`src/rtl/spi_frame_rx.sv`:
```
// spi_frame_rx: oversampled SPI frame receiver with show-ahead byte FIFO; define SPI_RX_CHECKSUM_EN for XOR frame checksum
module spi_frame_rx #(
  parameter int FIFO_DEPTH  = 4,
  parameter int FRAME_BYTES = 8
) (
  input  logic       clk,
  input  logic       rst,
  input  logic       sclk,
  input  logic       cs_n,
  input  logic       mosi,
  output logic [7:0] rx_data,
  output logic       rx_valid,
  input  logic       rx_ready,
  output logic       frame_done,
  output logic       frame_err,
  output logic       overflow,
  output logic       busy
);
  localparam int BITS = FRAME_BYTES * 8;
  localparam int CW   = $clog2(BITS);
  localparam int AW   = $clog2(FIFO_DEPTH);

  typedef enum logic [1:0] {IDLE, SHIFT, DONE} state_t;

  state_t        r_state, w_next;
  logic [2:0]    r_sclk_sync, r_cs_sync, r_mosi_sync;
  logic [CW-1:0] r_bitcnt;
  logic [6:0]    r_shreg;
  logic [7:0]    r_mem [FIFO_DEPTH];
  logic [AW:0]   r_wptr, r_rptr;
  logic          r_frame_done, r_frame_err, r_overflow;
  logic          w_rise, w_cs_fall, w_cs_rise, w_last;
  logic          w_clear, w_shift, w_push, w_done, w_err;
  logic          w_full, w_empty, w_pop, w_wr;
  logic [7:0]    w_byte;
`ifdef SPI_RX_CHECKSUM_EN
  logic [7:0]    r_xor, w_xor_next;
`endif

  assign w_rise    = r_sclk_sync[1] & ~r_sclk_sync[2];
  assign w_cs_fall = ~r_cs_sync[1] & r_cs_sync[2];
  assign w_cs_rise = r_cs_sync[1] & ~r_cs_sync[2];
  assign w_last    = r_bitcnt == CW'(BITS - 1);
  assign w_byte    = {r_mosi_sync[1], r_shreg};
`ifdef SPI_RX_CHECKSUM_EN
  assign w_xor_next = r_xor ^ w_byte;
`endif

  assign w_empty  = r_wptr == r_rptr;
  assign w_full   = (r_wptr[AW] != r_rptr[AW]) && (r_wptr[AW-1:0] == r_rptr[AW-1:0]);
  assign rx_valid = ~w_empty;
  assign rx_data  = r_mem[r_rptr[AW-1:0]];
  assign w_pop    = rx_valid & rx_ready;
  assign w_wr     = w_push & (~w_full | w_pop);

  assign frame_done = r_frame_done;
  assign frame_err  = r_frame_err;
  assign overflow   = r_overflow;
  assign busy       = r_state != IDLE;

  // Three-flop synchronisers; index 0 is s1, 2 is s3, idle levels on reset
  always_ff @(posedge clk or posedge rst) begin
    if (rst) begin
      r_sclk_sync <= 3'b000;
      r_cs_sync   <= 3'b111;
      r_mosi_sync <= 3'b000;
    end else begin
      r_sclk_sync <= {r_sclk_sync[1:0], sclk};
      r_cs_sync   <= {r_cs_sync[1:0], cs_n};
      r_mosi_sync <= {r_mosi_sync[1:0], mosi};
    end
  end

  // FSM state register
  always_ff @(posedge clk or posedge rst) begin
    if (rst) r_state <= IDLE;
    else     r_state <= w_next;
  end

  // Next state and per-cycle strobes; a frame-end bit decides done vs error
  always_comb begin
    w_next  = r_state;
    w_clear = 1'b0;
    w_shift = 1'b0;
    w_push  = 1'b0;
    w_done  = 1'b0;
    w_err   = 1'b0;
    case (r_state)
      IDLE: begin
        w_clear = w_cs_fall;
        w_next  = w_cs_fall ? SHIFT : IDLE;
      end
      SHIFT: begin
        if (w_cs_rise) begin
          w_err  = 1'b1;
          w_next = IDLE;
        end else if (w_rise && !r_cs_sync[1]) begin
          w_shift = 1'b1;
          w_push  = &r_bitcnt[2:0];
          if (w_last) begin
            w_next = DONE;
`ifdef SPI_RX_CHECKSUM_EN
            w_done = w_xor_next == 8'h00;
            w_err  = w_xor_next != 8'h00;
`else
            w_done = 1'b1;
`endif
          end
        end
      end
      DONE:    w_next = w_cs_rise ? IDLE : DONE;
      default: w_next = IDLE;
    endcase
  end

  // Bit counter and partial byte; bit 7 is taken straight from mosi when the byte completes
  always_ff @(posedge clk or posedge rst) begin
    if (rst) begin
      r_bitcnt <= '0;
      r_shreg  <= '0;
    end else if (w_clear) begin
      r_bitcnt <= '0;
      r_shreg  <= '0;
    end else if (w_shift) begin
      r_bitcnt <= r_bitcnt + 1'b1;
      if (!(&r_bitcnt[2:0])) r_shreg[r_bitcnt[2:0]] <= r_mosi_sync[1];
    end
  end

`ifdef SPI_RX_CHECKSUM_EN
  // Running XOR over every completed byte of the frame
  always_ff @(posedge clk or posedge rst) begin
    if (rst)         r_xor <= '0;
    else if (w_clear) r_xor <= '0;
    else if (w_push)  r_xor <= w_xor_next;
  end
`endif

  // Registered one-cycle status pulses
  always_ff @(posedge clk or posedge rst) begin
    if (rst) begin
      r_frame_done <= 1'b0;
      r_frame_err  <= 1'b0;
      r_overflow   <= 1'b0;
    end else begin
      r_frame_done <= w_done;
      r_frame_err  <= w_err;
      r_overflow   <= w_push & w_full & ~w_pop;
    end
  end

  // Byte FIFO; a pop on the same cycle frees the slot for a push into a full FIFO
  always_ff @(posedge clk or posedge rst) begin
    if (rst) begin
      r_wptr <= '0;
      r_rptr <= '0;
      for (int i = 0; i < FIFO_DEPTH; i++) r_mem[i] <= '0;
    end else begin
      if (w_wr) begin
        r_mem[r_wptr[AW-1:0]] <= w_byte;
        r_wptr <= r_wptr + 1'b1;
      end
      if (w_pop) r_rptr <= r_rptr + 1'b1;
    end
  end
endmodule

```
`config.mk`:
```
export PLATFORM = ihp-sg13g2
export DESIGN_NAME = spi_frame_rx
export DESIGN_NICKNAME = d
export VERILOG_FILES = /design/src/rtl/spi_frame_rx.sv
export SDC_FILE = /design/constraint.sdc
export NUM_CORES = 1
export LEC_CHECK = 0
export BUFFER_PORTS_ARGS = -buffer_cell sg13g2_buf_2
export CAP_MARGIN = 20
export CORE_UTILIZATION = 45
export CTS_CLUSTER_DIAMETER = 150
export DETAILED_ROUTE_END_ITERATION = 8
export GPL_ROUTABILITY_DRIVEN = 1
export SETUP_SLACK_MARGIN = 0.2
export SYNTH_ARGS = -nofsm -noshare
export SYNTH_HDL_FRONTEND = slang
export SYNTH_SLANG_ARGS = --single-unit
```
`constraint.sdc`:
```
create_clock -name clk -period 2.02 [get_ports clk]
set_input_delay 0.101 -clock clk [delete_from_list [all_inputs] [get_ports clk]]
set_output_delay 0.101 -clock clk [all_outputs]
set_load 0.01 [all_outputs]
```
==> flow_summary.json, run 1 <==
{
  "final_cell_mix": "dfrbpq_1, mux2_1, buf_1, buf_2, buf_8",
  "overflow": 0,
  "finalSetupTns_ps": 0,
  "clock.fmax_ghz": 0.611,
  "syn-instance-count": 205,
  "slew_headroom": 0.736,
  "worstSkewPairLatency_ps": 330,
  "rrSetupSlack_ps": 380,
  "r2r_end": "r_mem[20]",
  "vdd_ir_drop_max_mv": 3.11,
  "syn_area_per_cell_um2": 24.8,
  "cts_tree": "built",
  "drv_cap": 0,
  "drive_gt1_frac": 0.142,
  "ys_ff_latch": 64,
  "drtPass1Iterations": 4,
  "yosysUniqueCellTypes": 27,
  "cts_hold_buf": 4,
  "rsz0062_at_grt": "false",
  "drt-vias-per-instance": 6.34,
  "cts_root_buf": "buf_4",
  "wl_um": 7000,
  "violations": "max-fanout violations",
  "cts.sinks": 64,
  "syn_nets": 211,
  "maxSlewViolCount": 0,
  "grt_pass1_wl_um": 11300,
  "gp_congestion": 0.469,
  "yosys_warnings": 1,
  "num-nets-final": 262,
  "ff2ff_path_depth": 4,
  "p_per_area_nw_per_um2": 541,
  "worst_ep_required_time_ps": 2230,
  "hp-class": "primary input to async pin",
  "synth_flop_cell": "dfrbpq_1",
  "start_kind": "flop",
  "drt_iter0_markers": 79,
  "hold_violations": 0,
  "pin_count": 19,
  "tightest_slew_ps": 662,
  "synth_area_um2": 5090,
  "status": "finished with violations",
  "seq_area_frac_synth": 0.616,
  "antenna_left": 0,
  "dieArea_um2": 20000,
  "period_share": 0.811,
  "cts_setup_buffers": 0,
  "setup_viol": 0,
  "regToRegStartpoint": "r_state[0]",
  "gr-usage-all-layers": 0.0536,
  "crit_type": "flop to flop",
  "core_area_um2": 10800,
  "clkSlewWorstSetupHoldPaths_ps": 30,
  "vias": 1610,
  "cts-resized-gates": 0,
  "finish.instance_area_um2": 5730,
  "drv_fanout": 1,
  "path_max_fanout": 8,
  "antenna_found_initial": 0,
  "nWellTaps": 0,
  "die_h_um": 141,
  "drc": 0,
  "antenna_cells": 0,
  "fillers": 574,
  "p_leak_nw": 350,
  "cp.arrival_ps": 1850,
  "fin_crit_ps": 1640,
  "routedWlPerCell_um": 27.6,
  "start_util": 0.472,
  "clockBufferDepth": 2,
  "htreeDepth": 4,
  "port_buffers": 18,
  "fp.dieW_um": 141,
  "power.total_w": 0.00310,
  "synthToLayoutAreaGrowth_pct": 12.7,
  "dpl.hpwl_um": 4990,
  "grt_pass1_vias": 1754,
  "dpl_cell_area_um2": 5270,
  "layout_commonest_cell": "dfrbpq_1",
  "fin_worst_skew_ps": 2.40,
  "end_kind": "flop",
  "grt_max_degree": 17,
  "cts_buffers": 17,
  "rows": 27
}
==> power by group <==
part	switching, W	internal (W)
registers	0.0000353	0.00178
logic	0.000133	0.000232
clock network	0.000332	0.000595
==> cell usage after synthesis, types with 2 or more instances <==
master,number,share of area
a21oi_1,2,0.0036
buf_1,5,0.0071
buf_4,4,0.011
nor3_1,2,0.0036
nor2b_1,9,0.016
or2_1,2,0.0036
nand3_1,6,0.011
nand3b_1,3,0.0075
mux2_1,39,0.14
inv_1,12,0.013
nand2b_1,3,0.0054
dfrbpq_1,64,0.62
nand2_1,6,0.0086
mux4_1,8,0.060
xnor2_1,12,0.034
nand4_1,5,0.011
nor4_1,7,0.015
nor2_1,7,0.010
==> worst max-delay path by stage <==
stage                 end       start  slack, ps  cells after the start
3_3_place_gp    r_mem[28]  r_state[0]        440                      4
6_report        r_mem[20]  r_state[0]        380                      4
2_1_floorplan  frame_done         rst        590                      1
3_5_place_dp    r_mem[23]  r_state[0]        380                      4
4_1_cts         r_mem[20]  r_state[0]        380                      4
5_1_grt         r_mem[20]  r_state[0]        280                      4
==> stage by stage <==
stage / instances / setup WS, ps / utilization / hold slack [ps]
after global routing: 254 / 278 / 0.532 / 130
after detailed placement: 233 / 382 / 0.489 / 188
after floorplan: 205 / 590 / - / 133
final: 254 / 382 / 0.532 / 116
after CTS: 254 / 377 / 0.532 / 131
after global placement: 233 / 438 / 0.489 / 186
==> registers in the layout, summed over array words and instances (netlist names), 2 cells and up <==
| register | count |
|---|---|
| r_shreg | 7 |
| r_mosi_sync | 2 |
| r_state | 2 |
| r_cs_sync | 3 |
| r_bitcnt | 6 |
| r_rptr | 3 |
| r_wptr | 3 |
| r_sclk_sync | 3 |
| r_mem | 32 |
==> layer usage <==
| layer | track usage | wire [um] | up-vias |
|---|---|---|---|
| Metal4 | 0 | 58 | 0 |
| Metal2 | 0.129 | 3800 | 721 |
| Metal5 | 0 | 0 | - |
| Metal1 | - | - | 879 |
| Metal3 | 0.0896 | 3150 | 10 |
==> cell families after synthesis <==
family,count (synthesis),share of synthesized area
DFF,64,0.616
and+or+nand+nor,53,0.0995
muxes,47,0.199
buffers and inverters,23,0.0378
xor gates and xnor gates,13,0.0371
AOI/OAI and AO/OA,5,0.00998
==> cell type report <==
cell class	count	area [um2]	share of cell area
flip-flops and latches	64	3140	0.547
multi-input cells	118	1760	0.307
clock buffers	17	392	0.0684
repair buffers	43	381	0.0665
inverters	12	65.3	0.0114
==> critical path: stages (launching register included) <==
cell and delay [ps]:
dfrbpq_1 230, nand2b_1 170, nor3_2 250, nand4_1 620, mux2_1 250
Power figures use the tool's default switching activity.
==> run 2: changes to the inputs <==
clock period = 1.7 ns   (was 2.02 ns; I/O delays follow)
==> flow_summary.json, run 2 (synthesis gave the netlist of run 1 again) <==
{
  "wl_metal3_um": 3110,
  "fin_worst_skew_ps": 3.94,
  "core_area_um2": 10800,
  "finalSetupTns_ps": 0,
  "maxSlewViolCount": 0,
  "grt_max_degree": 17,
  "period_share": 0.804,
  "ff_latch_area_um2": 3140,
  "overflow": 0,
  "port_buffers": 18,
  "r2r_end": "r_mem[2]",
  "clkSlewWorstSetupHoldPaths_ps": 30,
  "drc": 0,
  "drt-vias-per-instance": 6.31,
  "grt_pass1_wl_um": 11100,
  "fp.dieW_um": 141,
  "drt_iter0_markers": 55,
  "htreeDepth": 4,
  "hp-class": "primary input to async pin",
  "dpl.hpwl_um": 5010,
  "rrSetupSlack_ps": 330,
  "hold_violations": 0,
  "p_per_area_nw_per_um2": 634,
  "antenna_left": 0,
  "crit_path_frequent_cell": "nand4_1",
  "crit_chain": "xnor2_1 -> nand4_1 -> buf_1 -> nand4_1 -> buf_2 -> mux2_1",
  "place_ws_ps": 162,
  "fin_crit_ps": 1370,
  "rsz0062_at_grt": "true",
  "crit_path_max_incr_delay_ps": 250,
  "gr-usage-all-layers": 0.0514,
  "cts_root_buf": "buf_4",
  "wl_metal2_um": 3500,
  "drive_gt1_frac": 0.162,
  "multi_input_area_um2": 1760,
  "ff2ff_path_depth": 6,
  "slew_headroom": 0.881,
  "cts_tree": "built",
  "vdd_ir_drop_max_mv": 4.43,
  "finish.instance_area_um2": 5790,
  "largest_register": "r_mem",
  "pin_count": 19,
  "tightest_slew_ps": 298,
  "path_delay_family": "simple AND/OR/NAND/NOR gates",
  "gp_congestion": 0.464,
  "status": "finished with violations",
  "drv_cap": 0,
  "end_kind": "flop",
  "worst_slack_ps": 333,
  "cp.arrival_ps": 1570,
  "drtPass1Iterations": 4,
  "clock.fmax_ghz": 0.731,
  "drv_fanout": 1,
  "start_util": 0.472,
  "rows": 27,
  "setup.worst_path.start": "r_wptr[0]",
  "dpl_cell_area_um2": 5300,
  "worst_ep_required_time_ps": 1900,
  "setup_viol": 0,
  "nWellTaps": 0,
  "crit_type": "flop to flop",
  "cp_slowest_cell": "dfrbpq_1",
  "layout_commonest_cell": "dfrbpq_1",
  "final_cell_mix": "dfrbpq_1, mux2_1, buf_2, buf_1, buf_8",
  "grt_pass1_vias": 1774,
  "worstSkewPairLatency_ps": 320,
  "antenna_cells": 0,
  "path_buf_inv": 2,
  "dieArea_um2": 20000,
  "clockBufferDepth": 2,
  "cts_buffers": 17,
  "antenna_found_initial": 0,
  "violations": "max-fanout violations",
  "path_max_fanout": 8,
  "cts.sinks": 64,
  "metal4_length_um": 101,
  "die_h_um": 141,
  "p_leak_nw": 347,
  "largest_reg_flops": 32,
  "num-nets-final": 267,
  "routedWlPerCell_um": 25.9,
  "wl_um": 6710,
  "fillers": 577,
  "regToRegStartpoint": "r_wptr[0]",
  "top_regs": "r_mem (32), r_shreg (7), r_bitcnt (6)",
  "vias": 1634,
  "start_kind": "flop",
  "synthToLayoutAreaGrowth_pct": 13.8
}
run 2: cell type report:
type | count | area share
clock buffer | 17 | 0.0677
inverter | 12 | 0.0113
multi-input combinational | 118 | 0.304
sequential | 64 | 0.542
timing repair buffer | 48 | 0.0758
run 2: repair_timing:
| action | 4_1_cts | 5_1_grt |
|---|---|---|
| endpoints found under the hold margin | 6 | 0 |
| resized for setup | 0 | 2 |
| cloned | 0 | 0 |
| hold buffers | 4 | 0 |
| setup buffers | 0 | 2 |
| endpoints found under the setup margin | 2 | 29 |
| pin swaps | 1 | 3 |
run 2: per-layer routing:
metal,GRT usage,part of all wire
Metal2,0.119,0.52
Metal4,0,0.015
Metal3,0.0899,0.46
Metal5,0,0
run 2: metrics by stage:
step	utilization	power (W)	std cells	hold slack (ps)
global placement	0.492	0.00259	236	178
floorplan	-	0.00254	205	117
finish	0.537	0.00367	259	46.5
detailed placement	0.492	0.00260	236	177
CTS	0.534	0.00370	257	38.9
global route	0.537	0.00378	259	35.2
run 2: worst max path at each step:
stage | end | cells after the start
after CTS | r_mem[26] | 4
after global routing | r_mem[2] | 6
after detailed placement | r_mem[26] | 4
after floorplan | frame_done | 1
final | r_mem[2] | 6
after global placement | r_mem[28] | 4
run 2: power by group:
group          internal (W)  switching, W  total (W)
combinational      0.000276      0.000152   0.000428
clock              0.000706      0.000384    0.00109
sequential          0.00211     0.0000409    0.00215
run 2: worst register-to-register path, stage delays in order (launching register included):
cell and delay [ps]:
dfrbpq_1 250, xnor2_1 140, nand4_1 250, buf_1 160, nand4_1 80, buf_2 170, mux2_1 200
==> run 3: changes to the inputs <==
clock period = 1.4 ns   (was 1.7 ns; I/O delays follow)
==> flow_summary.json, run 3 (synthesis gave the netlist of run 1 again) <==
{
  "wl_metal3_um": 3010,
  "dpl_cell_area_um2": 5430,
  "maxSlewViolCount": 0,
  "fin_worst_skew_ps": 2.85,
  "grt_max_degree": 17,
  "gp_congestion": 0.476,
  "gr-usage-all-layers": 0.0543,
  "crit_chain": "nand3_1 -> nor3_2 -> buf_2 -> nand4_1 -> buf_4 -> mux2_1",
  "crit_path_max_incr_delay_ps": 180,
  "p_seq_frac": 0.564,
  "cp.arrival_ps": 1380,
  "setup_viol": 0,
  "largest_reg_flops": 32,
  "finish.instance_area_um2": 6090,
  "rows": 27,
  "clockBufferDepth": 2,
  "cts_root_buf": "buf_4",
  "slew_headroom": 0.896,
  "worst_slack_ps": 239,
  "drt-vias-per-instance": 5.99,
  "num-nets-final": 291,
  "overflow": 0,
  "dpl.hpwl_um": 5080,
  "grt_pass1_wl_um": 11600,
  "dp.cells": 253,
  "power.total_w": 0.00459,
  "clock.fmax_ghz": 0.861,
  "pin_count": 19,
  "wl_metal2_um": 4040,
  "routedWlPerCell_um": 25.1,
  "fillers": 547,
  "worst_ep_required_time_ps": 1620,
  "drv_cap": 0,
  "cp_slowest_cell": "dfrbpq_1",
  "clockPowerShare": 0.292,
  "nWellTaps": 0,
  "antenna_cells": 0,
  "drt_iter0_markers": 83,
  "vdd_ir_drop_max_mv": 5.97,
  "cts_buffers": 17,
  "switchingPower_w": 0.000749,
  "vias": 1696,
  "dieArea_um2": 20000,
  "finalSetupTns_ps": 0,
  "antenna_found_initial": 0,
  "p_comb_frac": 0.143,
  "status": "finished with violations",
  "antenna_left": 0,
  "drv_fanout": 1,
  "core_area_um2": 10800,
  "wl_um": 7110,
  "hold_violations": 0,
  "metal4_length_um": 50,
  "grt_pass1_vias": 1860,
  "start_util": 0.472,
  "path_delay_family": "simple AND/OR/NAND/NOR gates",
  "end_kind": "flop",
  "sw_frac_of_total": 0.163,
  "p_int_w": 0.00384,
  "period_share": 0.829,
  "die_h_um": 141,
  "rsz0062_at_grt": "true",
  "layout_commonest_cell": "dfrbpq_1",
  "fin_crit_ps": 1160,
  "cts.sinks": 64,
  "p_per_area_nw_per_um2": 754,
  "fin_cells": 283,
  "drc": 0,
  "hp-class": "flop to flop",
  "port_buffers": 18,
  "tightest_slew_ps": 261,
  "path_max_fanout": 8,
  "drtPass1Iterations": 4,
  "top_regs": "r_mem (32), r_shreg (7), r_bitcnt (6)",
  "largest_register": "r_mem",
  "clkSlewWorstSetupHoldPaths_ps": 30,
  "worstSkewPairLatency_ps": 340,
  "htreeDepth": 4,
  "path_buf_inv": 2,
  "fp.dieW_um": 141,
  "place_ws_ps": -67.1,
  "violations": "max-fanout violations",
  "p_leak_nw": 335,
  "drive_gt1_frac": 0.187,
  "synthToLayoutAreaGrowth_pct": 19.7,
  "crit_type": "flop to flop",
  "cts_tree": "built",
  "start_kind": "flop",
  "final_cell_mix": "dfrbpq_1, mux2_1, buf_1, buf_2, buf_8"
}
==> run 3: cell types whose count changed in the layout (fill, tap and decap cells not counted), moves of 2 or more <==
cell / delta
buf_1: +18
buf_4: +2
buf_8: +2
dfrbpq_1: -2
dfrbpq_2: +2
nor4_1: -2
nor4_2: +2
==> run 3: layout make-up <==
cell class | count | area, um2 | share of cell area
sequential | 64 | 3140 | 0.516
multi-input combinational | 118 | 1780 | 0.293
timing repair buffer | 72 | 708 | 0.116
clock buffer | 17 | 392 | 0.0644
inverter | 12 | 67.1 | 0.0110
==> run 3: stage by stage <==
stage / hold WS (ps) / utilization
floorplan: 102 / -
global placement: 162 / 0.504
detailed placement: 161 / 0.504
CTS: 180 / 0.553
global route: 166 / 0.565
finish: 193 / 0.565
==> run 3: power groups by stage <==
stage | combinational [W] | sequential [W] | clock [W]
floorplan | 0.000472 | 0.00261 | 0
global route | 0.000700 | 0.00260 | 0.00146
detailed placement | 0.000589 | 0.00261 | 0
CTS | 0.000610 | 0.00259 | 0.00136
global placement | 0.000574 | 0.00261 | 0
finish | 0.000658 | 0.00259 | 0.00134
==> run 3: repair_timing <==
action / 4_1_cts / 5_1_grt
endpoints found under the hold margin: 10 / 0
setup buffers: 2 / 6
hold buffers: 5 / 0
resized for setup: 7 / 9
endpoints found under the setup margin: 34 / 28
cloned: 0 / 0
pin swaps: 2 / 7
==> run 3: path summary, 6_finish.rpt <==
| path | start | end | slack (ps) | depth (start not counted) |
|---|---|---|---|---|
| max in group asynchronous | rst | r_rptr[1] | 580 | 5 |
| worst min-delay path | r_mosi_sync[0] | r_mosi_sync[1] | 190 | 0 |
| worst max-delay path | r_bitcnt[2] | r_mem[6] | 240 | 6 |
| worst min register to register | r_mosi_sync[0] | r_mosi_sync[1] | 190 | 0 |
| min in group asynchronous | rst | r_mosi_sync[0] | 370 | 3 |
| worst max register to register | r_bitcnt[2] | r_mem[6] | 240 | 6 |
==> run 3: metal layers <==
| layer | track usage | share of wire |
|---|---|---|
| Metal5 | 0 | 0 |
| Metal4 | 0 | 0.0070 |
| Metal3 | 0.0860 | 0.42 |
| Metal2 | 0.137 | 0.57 |
